==> src/rtl/mips_multicycle_controller.sv <==
// Multi-cycle MIPS control FSM: sequences PC/IR/regfile/ALU/memory for the supported
// subset, waits on mem_ready, counts retired instructions and halts on illegal encodings.
module mips_multicycle_controller #(
  parameter int CNT_W = 32
) (
  input  logic             clk,
  input  logic             rst,
  input  logic [5:0]       opcode,
  input  logic [5:0]       funct,
  input  logic             zero,
  input  logic             mem_ready,
  output logic             PCWrite,
  output logic             PCWriteCond,
  output logic             IorD,
  output logic             MemRead,
  output logic             MemWrite,
  output logic             IRWrite,
  output logic [1:0]       RegDst,
  output logic [1:0]       MemToReg,
  output logic             RegWrite,
  output logic             ALUSrcA,
  output logic [1:0]       ALUSrcB,
  output logic [2:0]       ALUOperation,
  output logic [1:0]       PCSrc,
  output logic             halted,
  output logic [3:0]       state,
  output logic [CNT_W-1:0] instr_count
);

  typedef enum logic [3:0] {
    S_IDLE, S_FETCH, S_DECODE, S_MEM_ADDR, S_MEM_READ, S_MEM_WB, S_MEM_WRITE, S_R_EXEC,
    S_R_WB, S_I_EXEC, S_I_WB, S_BRANCH, S_JUMP, S_JAL, S_JR, S_HALT
  } state_t;

  typedef struct packed {
    logic       pcw;
    logic       pcwc;
    logic       iord;
    logic       mrd;
    logic       mwr;
    logic [1:0] regdst;
    logic [1:0] memtoreg;
    logic       regwr;
    logic       srca;
    logic [1:0] srcb;
    logic [2:0] aluop;
    logic [1:0] pcsrc;
    logic       halt;
  } ctrl_t;

  localparam logic [5:0] OP_RTYPE = 6'b000000;
  localparam logic [5:0] OP_LW    = 6'b100011;
  localparam logic [5:0] OP_SW    = 6'b101011;
  localparam logic [5:0] OP_ADDI  = 6'b001000;
  localparam logic [5:0] OP_SLTI  = 6'b001010;
  localparam logic [5:0] OP_BEQ   = 6'b000100;
  localparam logic [5:0] OP_J     = 6'b000010;
  localparam logic [5:0] OP_JAL   = 6'b000011;
  localparam logic [5:0] FN_JR    = 6'b001000;

  state_t            state_q, state_d;
  logic [5:0]        op_q, op_d, fn_q, fn_d;
  ctrl_t             ctrl_q;
  logic [CNT_W-1:0]  cnt_q;
  logic              cnt_inc;
  logic              fetch_go;
  logic              unused_zero;

  // Branch resolution happens in the datapath via PCWriteCond; the flag is not needed here.
  assign unused_zero = zero;

  function automatic logic [2:0] r_aluop(input logic [5:0] fn);
    case (fn)
      6'b100010: r_aluop = 3'b011;
      6'b100100: r_aluop = 3'b000;
      6'b100101: r_aluop = 3'b001;
      6'b101010: r_aluop = 3'b100;
      default:   r_aluop = 3'b010;
    endcase
  endfunction

  function automatic logic r_legal(input logic [5:0] fn);
    r_legal = (fn == 6'b100000) || (fn == 6'b100010) || (fn == 6'b100100) ||
              (fn == 6'b100101) || (fn == 6'b101010);
  endfunction

  // Outputs are registered from the state being entered, so they line up with state_q.
  function automatic ctrl_t decode_ctrl(input state_t s, input logic [5:0] op, input logic [5:0] fn);
    ctrl_t c;
    c = '0;
    case (s)
      S_FETCH:     begin c.mrd = 1'b1; c.srcb = 2'b01; c.aluop = 3'b010; end
      S_DECODE:    begin c.srcb = 2'b11; c.aluop = 3'b010; end
      S_MEM_ADDR:  begin c.srca = 1'b1; c.srcb = 2'b10; c.aluop = 3'b010; end
      S_MEM_READ:  begin c.mrd = 1'b1; c.iord = 1'b1; end
      S_MEM_WB:    begin c.memtoreg = 2'b01; c.regwr = 1'b1; end
      S_MEM_WRITE: begin c.mwr = 1'b1; c.iord = 1'b1; end
      S_R_EXEC:    begin c.srca = 1'b1; c.aluop = r_aluop(fn); end
      S_R_WB:      begin c.regdst = 2'b01; c.regwr = 1'b1; end
      S_I_EXEC:    begin
        c.srca  = 1'b1;
        c.srcb  = 2'b10;
        c.aluop = (op == OP_SLTI) ? 3'b100 : 3'b010;
      end
      S_I_WB:      c.regwr = 1'b1;
      S_BRANCH:    begin c.srca = 1'b1; c.aluop = 3'b011; c.pcwc = 1'b1; c.pcsrc = 2'b01; end
      S_JUMP:      begin c.pcw = 1'b1; c.pcsrc = 2'b10; end
      S_JAL:       begin
        c.pcw      = 1'b1;
        c.pcsrc    = 2'b10;
        c.regwr    = 1'b1;
        c.regdst   = 2'b10;
        c.memtoreg = 2'b10;
      end
      S_JR:        begin c.pcw = 1'b1; c.pcsrc = 2'b11; end
      S_HALT:      c.halt = 1'b1;
      default:     c = '0;
    endcase
    return c;
  endfunction

  always_comb begin
    state_d = state_q;
    op_d    = op_q;
    fn_d    = fn_q;
    case (state_q)
      S_IDLE:      state_d = S_FETCH;
      S_FETCH:     if (mem_ready) state_d = S_DECODE;
      S_DECODE: begin
        op_d = opcode;
        fn_d = funct;
        case (opcode)
          OP_LW, OP_SW:     state_d = S_MEM_ADDR;
          OP_RTYPE:         state_d = (funct == FN_JR) ? S_JR :
                                      r_legal(funct) ? S_R_EXEC : S_HALT;
          OP_ADDI, OP_SLTI: state_d = S_I_EXEC;
          OP_BEQ:           state_d = S_BRANCH;
          OP_J:             state_d = S_JUMP;
          OP_JAL:           state_d = S_JAL;
          default:          state_d = S_HALT;
        endcase
      end
      S_MEM_ADDR:  state_d = (op_q == OP_LW) ? S_MEM_READ : S_MEM_WRITE;
      S_MEM_READ:  if (mem_ready) state_d = S_MEM_WB;
      S_MEM_WRITE: if (mem_ready) state_d = S_FETCH;
      S_R_EXEC:    state_d = S_R_WB;
      S_I_EXEC:    state_d = S_I_WB;
      S_MEM_WB, S_R_WB, S_I_WB, S_BRANCH, S_JUMP, S_JAL, S_JR: state_d = S_FETCH;
      default:     state_d = state_q;
    endcase
    cnt_inc = (state_d == S_FETCH) && (state_q != S_FETCH) && (state_q != S_IDLE);
  end

  always_ff @(posedge clk or negedge rst) begin
    if (!rst) begin
      state_q <= S_IDLE;
      op_q    <= '0;
      fn_q    <= '0;
      ctrl_q  <= '0;
      cnt_q   <= '0;
    end else begin
      state_q <= state_d;
      op_q    <= op_d;
      fn_q    <= fn_d;
      ctrl_q  <= decode_ctrl(state_d, op_d, fn_d);
      if (cnt_inc) cnt_q <= cnt_q + CNT_W'(1);
    end
  end

  assign fetch_go     = (state_q == S_FETCH) && mem_ready;
  assign IRWrite      = fetch_go;
  assign PCWrite      = ctrl_q.pcw | fetch_go;
  assign PCWriteCond  = ctrl_q.pcwc;
  assign IorD         = ctrl_q.iord;
  assign MemRead      = ctrl_q.mrd;
  assign MemWrite     = ctrl_q.mwr;
  assign RegDst       = ctrl_q.regdst;
  assign MemToReg     = ctrl_q.memtoreg;
  assign RegWrite     = ctrl_q.regwr;
  assign ALUSrcA      = ctrl_q.srca;
  assign ALUSrcB      = ctrl_q.srcb;
  assign ALUOperation = ctrl_q.aluop;
  assign PCSrc        = ctrl_q.pcsrc;
  assign halted       = ctrl_q.halt;
  assign state        = state_q;
  assign instr_count  = cnt_q;

endmodule

==> config.mk <==
export PLATFORM = asap7
export DESIGN_NAME = mips_multicycle_controller
export DESIGN_NICKNAME = d
export VERILOG_FILES = /design/src/rtl/mips_multicycle_controller.sv
export SDC_FILE = /design/constraint.sdc
export NUM_CORES = 1
export LEC_CHECK = 0
export BUFFER_PORTS_ARGS = -buffer_cell BUFx2_ASAP7_75t_R
export CORE_UTILIZATION = 35
export CORNER = TC
export CTS_BUF_LIST = BUFx8_ASAP7_75t_R
export CTS_CLUSTER_SIZE = 14
export DETAILED_ROUTE_END_ITERATION = 16
export HOLD_SLACK_MARGIN = 6.0
export PLACE_DENSITY_LB_ADDON = 0.3
export SLEW_MARGIN = 20
export SYNTH_ARGS = -nofsm -noshare
export SYNTH_HDL_FRONTEND = slang
export SYNTH_SLANG_ARGS = --single-unit
==> constraint.sdc <==
# times in ps, capacitances in fF
create_clock -name clk -period 460 [get_ports clk]
set_input_delay 92 -clock clk [delete_from_list [all_inputs] [get_ports clk]]
set_output_delay 92 -clock clk [all_outputs]
set_load 10 [all_outputs]
==> results of run 1 <==
==> cell families after synthesis <==
| logic type | share of synthesized area [%] |
|---|---|
| and+or+nand+nor | 23.1 |
| buffers and inverters | 9.19 |
| DFF | 49.3 |
| AOI/OAI and AO/OA | 8.00 |
| xor gates and xnor gates | 10.3 |
| other | 0.0875 |
==> report_power, final <==
part	total [mW]	internal (mW)	switching, mW
Combinational	0.458	0.171	0.287
Clock	0.143	0.0829	0.0598
Sequential	0.231	0.197	0.0342
==> state kept, by name (all words and copies together) (netlist names), 2 cells and up <==
signal and flops:
fn_q 6, op_q 6, state 4, instr_count 32
ALUOperation 3, MemToReg 2, PCSrc 2, ALUSrcB 2
==> path summary, 6_finish.rpt <==
path                       slack, ps                          end                        start
hold / removal                    64        MemToReg[0]$_DFF_PN0_                    mem_ready
hold reg to reg                   67  instr_count[31]$_DFFE_PN0P_  instr_count[31]$_DFFE_PN0P_
min in group asynchronous         65   instr_count[6]$_DFFE_PN0P_                          rst
setup reg to reg                  32  instr_count[21]$_DFFE_PN0P_           state[1]$_DFF_PN0_
max in group asynchronous        281           PCSrc[1]$_DFF_PN0_                          rst
setup / recovery                  32  instr_count[21]$_DFFE_PN0P_           state[1]$_DFF_PN0_
==> cells in the mapped netlist, types with 2 or more instances <==
cell type / number / area share (%)
INVx1: 67 / 5.9
DFFASRHQNx1: 65 / 49
OR3x1: 24 / 4.2
OR4x1: 21 / 4.3
AND3x1: 18 / 3.2
NAND2x1: 17 / 3.0
XNOR2x2: 17 / 5.5
OA21x2: 13 / 2.7
XNOR2x1: 13 / 4.6
AO21x1: 12 / 2.1
AND2x2: 10 / 1.8
BUFx2: 10 / 1.5
NOR2x1: 10 / 1.8
OR5x1: 9 / 2.1
AND4x1: 6 / 1.2
OR2x2: 5 / 0.88
BUFx3: 3 / 0.53
INVx2: 3 / 0.35
OAI21x1: 3 / 0.70
AND5x1: 2 / 0.47
BUFx6f: 2 / 0.58
OA22x2: 2 / 0.58
==> area by class of cell <==
class                   instances  area, µm²  area share (%)
clock inverters                 4      0.233           0.376
tie cells                      65       2.84            4.58
repair buffers                 80       6.04            9.73
well taps                      86       2.51            4.04
clock buffers                  11       1.92            3.10
multi-input cells             191       20.7            33.3
flip-flops and latches         65       24.6            39.7
inverters                      71       3.19            5.14
==> per-layer routing <==
layer	vias up	part of all wire, %
M3	169	48
M5	0	6.1
M4	57	8.5
M6	0	0
M1	1318	-
M7	-	0
M2	1850	38
==> results.toml, run 1 <==
[status]
status = "finished clean"

[routing]
drtIter0Drc = 77
ant_nets = 0
first_pass_iters = 4
drcViolationCount = 0
avgViaCountPerCell = 5.92
routed-wl-m3_um = 450
vias = 3394
routed_wirelength_um = 944
wl_m4_um = 80
m2_length_um = 355
drt-wirelength-per-cell_um = 1.65

[clock_network]
cts_tree = "built"
cts_resized = 0
clk_latency_ps = 52
cts_setup_buffers = 0
cts_max_path_buffers = 2
cts.sinks = 65
htreeDepth = 3
cts_root_buf = "BUFx8"
path_clk_slew_ps = 14
hold_buffers = 0
cts_buffers = 9

[cells_and_area]
nNetsFinal = 499
mostFrequentLayoutCell = "BUFx2"
stdcell_area_um2 = 62.1
utilization_pct = 45.0
n_antenna_cell = 0
drive_above_1_share_pct = 30.6
fill_cells = 746
final_cells = 573
mostFrequentLayoutCells = "BUFx2 (70), INVx1 (68), DFFASRHQNx1 (65), TIEHIx1 (65), OR3x1 (24)"
area_delta_synth_final_pct = 24.2

[global_routing]
use_m2_pct = 13.1
grt_max_degree = 42
grt_pass1_vias = 3267
grt_pass1_wl_mm = 1.53
grtUsageTotal_pct = 6.11
overflow = 0
gr-usage-m3_pct = 11.8
grtUsagem4_pct = 2.04
grt-busiest-layer = "M2"

[floorplanning]
coreArea_um2 = 138
start_util_pct = 36.2
die_y_um = 13.9
die_area_um2 = 195
rows = 43
ioPinCount = 72
die_w_um = 13.9

[placement]
gp_congestion = 0.547
dp_cells = 558
placedInstanceArea_um2 = 59.9
place.detailed.hpwl_um = 721
numPortBuffers = 70
dp_slack_ps = 22.2

[pwr]
power_uw = 832
max-vdd-ir-drop_mv = 4.58
powerDensity_nw_per_um2 = 13400
p_leak_nw = 44.6

[synth]
seq_area_frac_synth_pct = 49.3
syn_avg_cell_area_um2 = 0.145
yosysWarnings = 1
synth-main-ff-cell = "DFFASRHQNx1"
syn-cell-area_um2 = 50.0
syn_inst = 344
synth.distinct_cells = 34
async_flop_share_pct = 100
ys_ff_latch = 65

[sta]
rsz0062_at_grt = "no"
period_needed_ps = 428
fin_crit_sh_pct = 92.9
tightest_slew_ps = 190
fin_worst_skew_ps = 3.04
hold_slack_ps = 64.4
drv_slew = 0
fmax_mhz = 2340
tns_ps = 0
maxSlewHeadroom_pct = 40.6
setup-violations-final = 0
fin_ws_ps = 32.5
hold_viol = 0

[critical_path]
crit_required_ps = 494
critPathSlowestCell = "DFFASRHQNx1"
crit_family = "simple AND/OR/NAND/NOR gates"
crit_path_start_kind = "register"
critPathBufInv = 2
crit_path_end_kind = "register"
cp_slowest_stage_delay_ps = 98
worstSetupPathType = "reg2reg"
r2r_cells = 9
worst-path-max-fanout = 25
crit_chain = "NAND2x1 > OR2x2 > OA21x2 > OA22x2 > INVx1 > OR4x1 > BUFx6f > OR5x1 > XNOR2x2"
crit_arrival_ps = 462
cp.depth = 9

[hold_path]
min_path_cells = 2
hold_class = "in2reg"

[run]
cap_violations = 0
No activity file was read; power rests on OpenSTA's default activity.
==> run 2: changes to the inputs <==
--- a/config.mk
+++ b/config.mk
@@ -12,7 +12,7 @@
 export CTS_CLUSTER_SIZE = 14
 export DETAILED_ROUTE_END_ITERATION = 16
 export HOLD_SLACK_MARGIN = 6.0
-export PLACE_DENSITY_LB_ADDON = 0.3
+export PLACE_DENSITY = 0.63
 export SLEW_MARGIN = 20
 export SYNTH_ARGS = -nofsm -noshare
 export SYNTH_HDL_FRONTEND = slang
==> constraint.sdc (replaced) <==
# times in ps, capacitances in fF
create_clock -name clk -period 430 [get_ports clk]
set_input_delay 86 -clock clk [delete_from_list [all_inputs] [get_ports clk]]
set_output_delay 86 -clock clk [all_outputs]
set_load 10 [all_outputs]
==> run 2 against run 1 <==
Effect of this change: fmax is 3.3% higher; non-clock buffer count rose by 5; flip-flop and latch count stayed put; global-route usage fell by 0.15 points; utilization rose by 0.43 points; critical path depth stayed put; sequential power rose by 5%; cell count up 1.0%; setup slack got worse by 16 ps; largest power group unchanged; highest routed layer unchanged.
==> results.toml, run 2 (synthesis gave the netlist of run 1 again) <==
[sta]
drv_slew = 0
tightest_slew_ps = 200
maxSlewHeadroom_pct = 37.4
fin_worst_skew_ps = 3.38
fin_crit_sh_pct = 96.2
fin_ws_ps = 16.2
hold_viol = 0
tns_ps = 0
setup-violations-final = 0
fmax_mhz = 2420
rsz0062_at_grt = "no"
period_needed_ps = 414

[cells_and_area]
mostFrequentLayoutCells = "BUFx2 (70), INVx1 (69), DFFASRHQNx1 (65), TIEHIx1 (65), OR3x1 (24)"
largest_reg_flops = 32
drive_above_1_share_pct = 31.2
n_antenna_cell = 0
mostFrequentLayoutCell = "BUFx2"
nNetsFinal = 504
stdcell_area_um2 = 62.7
area_delta_synth_final_pct = 25.4

[run]
cap_violations = 0

[clock_network]
clk_latency_ps = 53
cts_root_buf = "BUFx8"
cts_resized = 0
htreeDepth = 3
cts_setup_buffers = 0
cts.sinks = 65
cts_tree = "built"
cts_max_path_buffers = 2
hold_buffers = 0
cts_buffers = 9
path_clk_slew_ps = 14

[routing]
drt-wirelength-per-cell_um = 1.60
avgViaCountPerCell = 5.93
first_pass_iters = 3
drtIter0Drc = 119
ant_nets = 0
vias = 3433
routed_wirelength_um = 928
drcViolationCount = 0

[critical_path]
crit_arrival_ps = 446
crit_required_ps = 462
crit_path_end_kind = "register"
worst-path-max-fanout = 25
crit_path_start_kind = "register"
worstSetupPathType = "reg2reg"

[global_routing]
grtUsageTotal_pct = 5.96
grt_max_degree = 66
grt_pass1_vias = 3186
grt_pass1_wl_mm = 1.49
overflow = 0

[placement]
dp_slack_ps = 7.81
place.detailed.hpwl_um = 701
numPortBuffers = 70
gp_congestion = 0.540
placedInstanceArea_um2 = 60.3

[floorplanning]
start_util_pct = 36.2
die_y_um = 13.9
rows = 43
die_area_um2 = 195
die_w_um = 13.9
ioPinCount = 72
coreArea_um2 = 138

[pwr]
p_leak_nw = 45.4
max-vdd-ir-drop_mv = 5.47
powerDensity_nw_per_um2 = 14500

[status]
status = "finished clean"

[hold_path]
hold_class = "in2reg"
[run 2: cell count changes in the layout (fill, tap and decap cells not counted)]
cell   change
BUFx8      +1
BUFx3      +5
INVx1      +1
INVx2      -1
[run 2: worst max-delay path: stages, from the launching register on]
cell         delay [ps]
DFFASRHQNx1          96
AND2x4               40
AND3x1               38
AND4x1               28
AOI221x1             23
INVx2                12
OR4x1                46
BUFx6f               31
OR5x1                56
XNOR2x1              14
[run 2: cell type report]
class                   count  area (µm²)
inverters                  71        3.19
multi-input cells         191        20.7
tie cells                  65        2.84
repair buffers             85        6.47
clock buffers              12        2.10
fillers                   737        75.3
well taps                  86        2.51
clock inverters             4       0.219
flip-flops and latches     65        24.6
[run 2: final timing paths]
| path | startpoint | to | slack, ps | depth (start not counted) |
|---|---|---|---|---|
| setup / recovery | state[2]$_DFF_PN0_ | instr_count[13]$_DFFE_PN0P_ | 16 | 9 |
| hold / removal | mem_ready | MemToReg[0]$_DFF_PN0_ | 57 | 2 |
| setup reg to reg | state[2]$_DFF_PN0_ | instr_count[13]$_DFFE_PN0P_ | 16 | 9 |
| hold reg to reg | instr_count[31]$_DFFE_PN0P_ | instr_count[31]$_DFFE_PN0P_ | 67 | 2 |
| max in group asynchronous | rst | state[1]$_DFF_PN0_ | 299 | 2 |
| min in group asynchronous | rst | instr_count[6]$_DFFE_PN0P_ | 81 | 2 |
[run 2: power breakdown]
part	switching [mW]	internal [mW]
Clock	0.0652	0.0963
Sequential	0.0328	0.211
Combinational	0.313	0.194
[run 2: metal layers]
| metal | vias up | global-route usage [%] | routed length [µm] |
|---|---|---|---|
| M7 | - | 0 | 0 |
| M3 | 177 | 11.3 | 440 |
| M2 | 1865 | 12.9 | 356 |
| M5 | 0 | 3.51 | 59 |
| M1 | 1331 | - | - |
| M4 | 60 | 1.69 | 72 |
| M6 | 0 | 0 | 0 |
[run 2: metrics by stage]
step                power [mW]  hold slack (ps)  utilization [%]  std cells
floorplan                0.673             64.8                -        408
global placement         0.751             66.3             43.8        563
detailed placement       0.755             67.2             43.8        563
CTS                      0.917             55.5             45.4        579
global route             0.944             54.7             45.4        579
finish                   0.911             57.0             45.4        579
==> run 3: changes to the inputs <==
--- a/config.mk
+++ b/config.mk
@@ -12,7 +12,7 @@
 export CTS_CLUSTER_SIZE = 14
 export DETAILED_ROUTE_END_ITERATION = 16
 export HOLD_SLACK_MARGIN = 6.0
-export PLACE_DENSITY = 0.63
+export SKIP_CTS_REPAIR_TIMING = 1
 export SLEW_MARGIN = 20
 export SYNTH_ARGS = -nofsm -noshare
 export SYNTH_HDL_FRONTEND = slang
==> run 3 against run 2 <==
Effect of this change: hold slack is essentially flat; register-to-register slack hardly changed; first-iteration DRC count down 54%; non-clock buffer count rose by 6; critical endpoint is now instr_count[21]$_DFFE_PN0P_; critical path type unchanged; clock-buffer cell count decreased by 1; sequential power barely moved; clock skew shrank 0.28 ps; largest power group unchanged; largest cell class unchanged; sequential share of layout area down 0.34 points; fmax increased by 0.36%; die area unchanged.
==> results.toml, run 3 (synthesis gave the netlist of run 1 again) <==
[status]
status = "finished clean"

[critical_path]
crit_path_end_kind = "register"
crit_arrival_ps = 447
r2r_start = "state[1]$_DFF_PN0_"
crit_path_start_kind = "register"
r2r_cells = 9
worst-path-max-fanout = 9
ff2ff_setup_slack_ps = 18
regToRegEndpoint = "instr_count[21]$_DFFE_PN0P_"
crit_required_ps = 465
worstSetupPathType = "reg2reg"

[cells_and_area]
seq_area_um2 = 24.6
mostFrequentLayoutCell = "BUFx2"
largest_reg_flops = 32
mostFrequentLayoutCells = "BUFx2 (70), INVx1 (68), DFFASRHQNx1 (65), TIEHIx1 (65), OR3x1 (24)"
n_antenna_cell = 0
drive_above_1_share_pct = 32.3
final_cells = 585
multi_input_area_um2 = 20.7
stdcell_area_um2 = 63.2
fill_cells = 745
nNetsFinal = 510
area_delta_synth_final_pct = 26.5

[routing]
drtIter0Drc = 55
vias = 3455
wl_m4_um = 67
routed.top_layer = "M5"
drcViolationCount = 0
avgViaCountPerCell = 5.91
first_pass_iters = 4
drt-wirelength-per-cell_um = 1.62
routed-wl-m3_um = 443
m2_length_um = 382
ant_nets = 0
routed_wirelength_um = 947

[clock_network]
clk_latency_ps = 53
cts_root_buf = "BUFx8"
cts_max_path_buffers = 2
path_clk_slew_ps = 15
htreeDepth = 3
cts_buffers = 9
cts.sinks = 65
cts_tree = "built"

[pwr]
powerDensity_nw_per_um2 = 14500
p_leak_nw = 46.2
max-vdd-ir-drop_mv = 5.28

[global_routing]
overflow = 0
grt_pass1_vias = 3248
grt_pass1_wl_mm = 1.52
grt_max_degree = 66
grtUsageTotal_pct = 6.12

[sta]
tightest_slew_ps = 222
fin_crit_sh_pct = 95.9
tns_ps = 0
fin_worst_skew_ps = 3.09
rsz0062_at_grt = "no"
setup-violations-final = 0
hold_slack_ps = 57.0
period_needed_ps = 412
maxSlewHeadroom_pct = 30.5
drv_slew = 0
hold_viol = 0
fmax_mhz = 2430

[hold_path]
hp-start = "mem_ready"
hold_class = "in2reg"
min_path_cells = 2
worstHoldEndpoint = "MemToReg[0]$_DFF_PN0_"

[floorplanning]
die_area_um2 = 195
ioPinCount = 72
rows = 43
start_util_pct = 36.2
die_y_um = 13.9
coreArea_um2 = 138
die_w_um = 13.9

[placement]
numPortBuffers = 70
gp_congestion = 0.545
dp_cells = 567
placedInstanceArea_um2 = 60.7
place.detailed.hpwl_um = 712

[run]
cap_violations = 0
run 3: cell count changes in the layout (fill, tap and decap cells not counted):
cell | before | now
BUFx3 | 14 | 19
BUFx6f | 1 | 2
INVx3 | 1 | 2
INVx1 | 69 | 68
BUFx8 | 12 | 11
INVx4 | 1 | 3
INVx2 | 4 | 3
run 3: worst max-delay path, stage by stage (launching register included):
cell and delay (ps):
DFFASRHQNx1 95, INVx4 25, AND3x1 42, NAND2x1 23, OA22x2 28, INVx1 11
OR4x1 53, BUFx3 33, OR5x1 49, XNOR2x2 30
run 3: report_power, final:
part / leakage (nW) / switching (mW) / internal [mW]
Combinational: 32.6 / 0.318 / 0.199
Clock: 3.01 / 0.0687 / 0.0907
Sequential: 10.6 / 0.0297 / 0.211
run 3: worst max-delay path by stage:
stage	start	endpoint	slack, ps	cells past startpoint
after floorplan	opcode[0]	instr_count[13]$_DFFE_PN0P_	27	9
after global placement	opcode[0]	instr_count[13]$_DFFE_PN0P_	5	10
after detailed placement	opcode[0]	instr_count[13]$_DFFE_PN0P_	0.4	10
after CTS	state[2]$_DFF_PN0_	instr_count[21]$_DFFE_PN0P_	13	9
after global routing	state[1]$_DFF_PN0_	instr_count[21]$_DFFE_PN0P_	6	9
final	state[1]$_DFF_PN0_	instr_count[21]$_DFFE_PN0P_	18	9
run 3: through the flow:
stage	power, mW	util (%)	worst slack (ps)
floorplan	0.673	-	27.0
global placement	0.754	44.0	5.11
detailed placement	0.757	44.0	0.404
CTS	0.918	45.7	13.0
global route	0.952	45.8	5.97
finish	0.916	45.8	17.7
run 3: layer usage:
layer	track usage, %	up-vias
M7	0	-
M6	0	0
M4	1.98	58
M1	-	1338
M3	11.1	164
M5	3.30	0
M2	14.0	1895
run 3: area by class of cell:
| class | instances | area share, % |
|---|---|---|
| timing repair buffer | 91 | 11.2 |
| inverter | 71 | 5.05 |
| sequential | 65 | 39.0 |
| clock inverter | 5 | 0.577 |
| tap | 86 | 3.97 |
| multi-input combinational | 191 | 32.7 |
| clock buffer | 11 | 3.04 |
| tie | 65 | 4.50 |
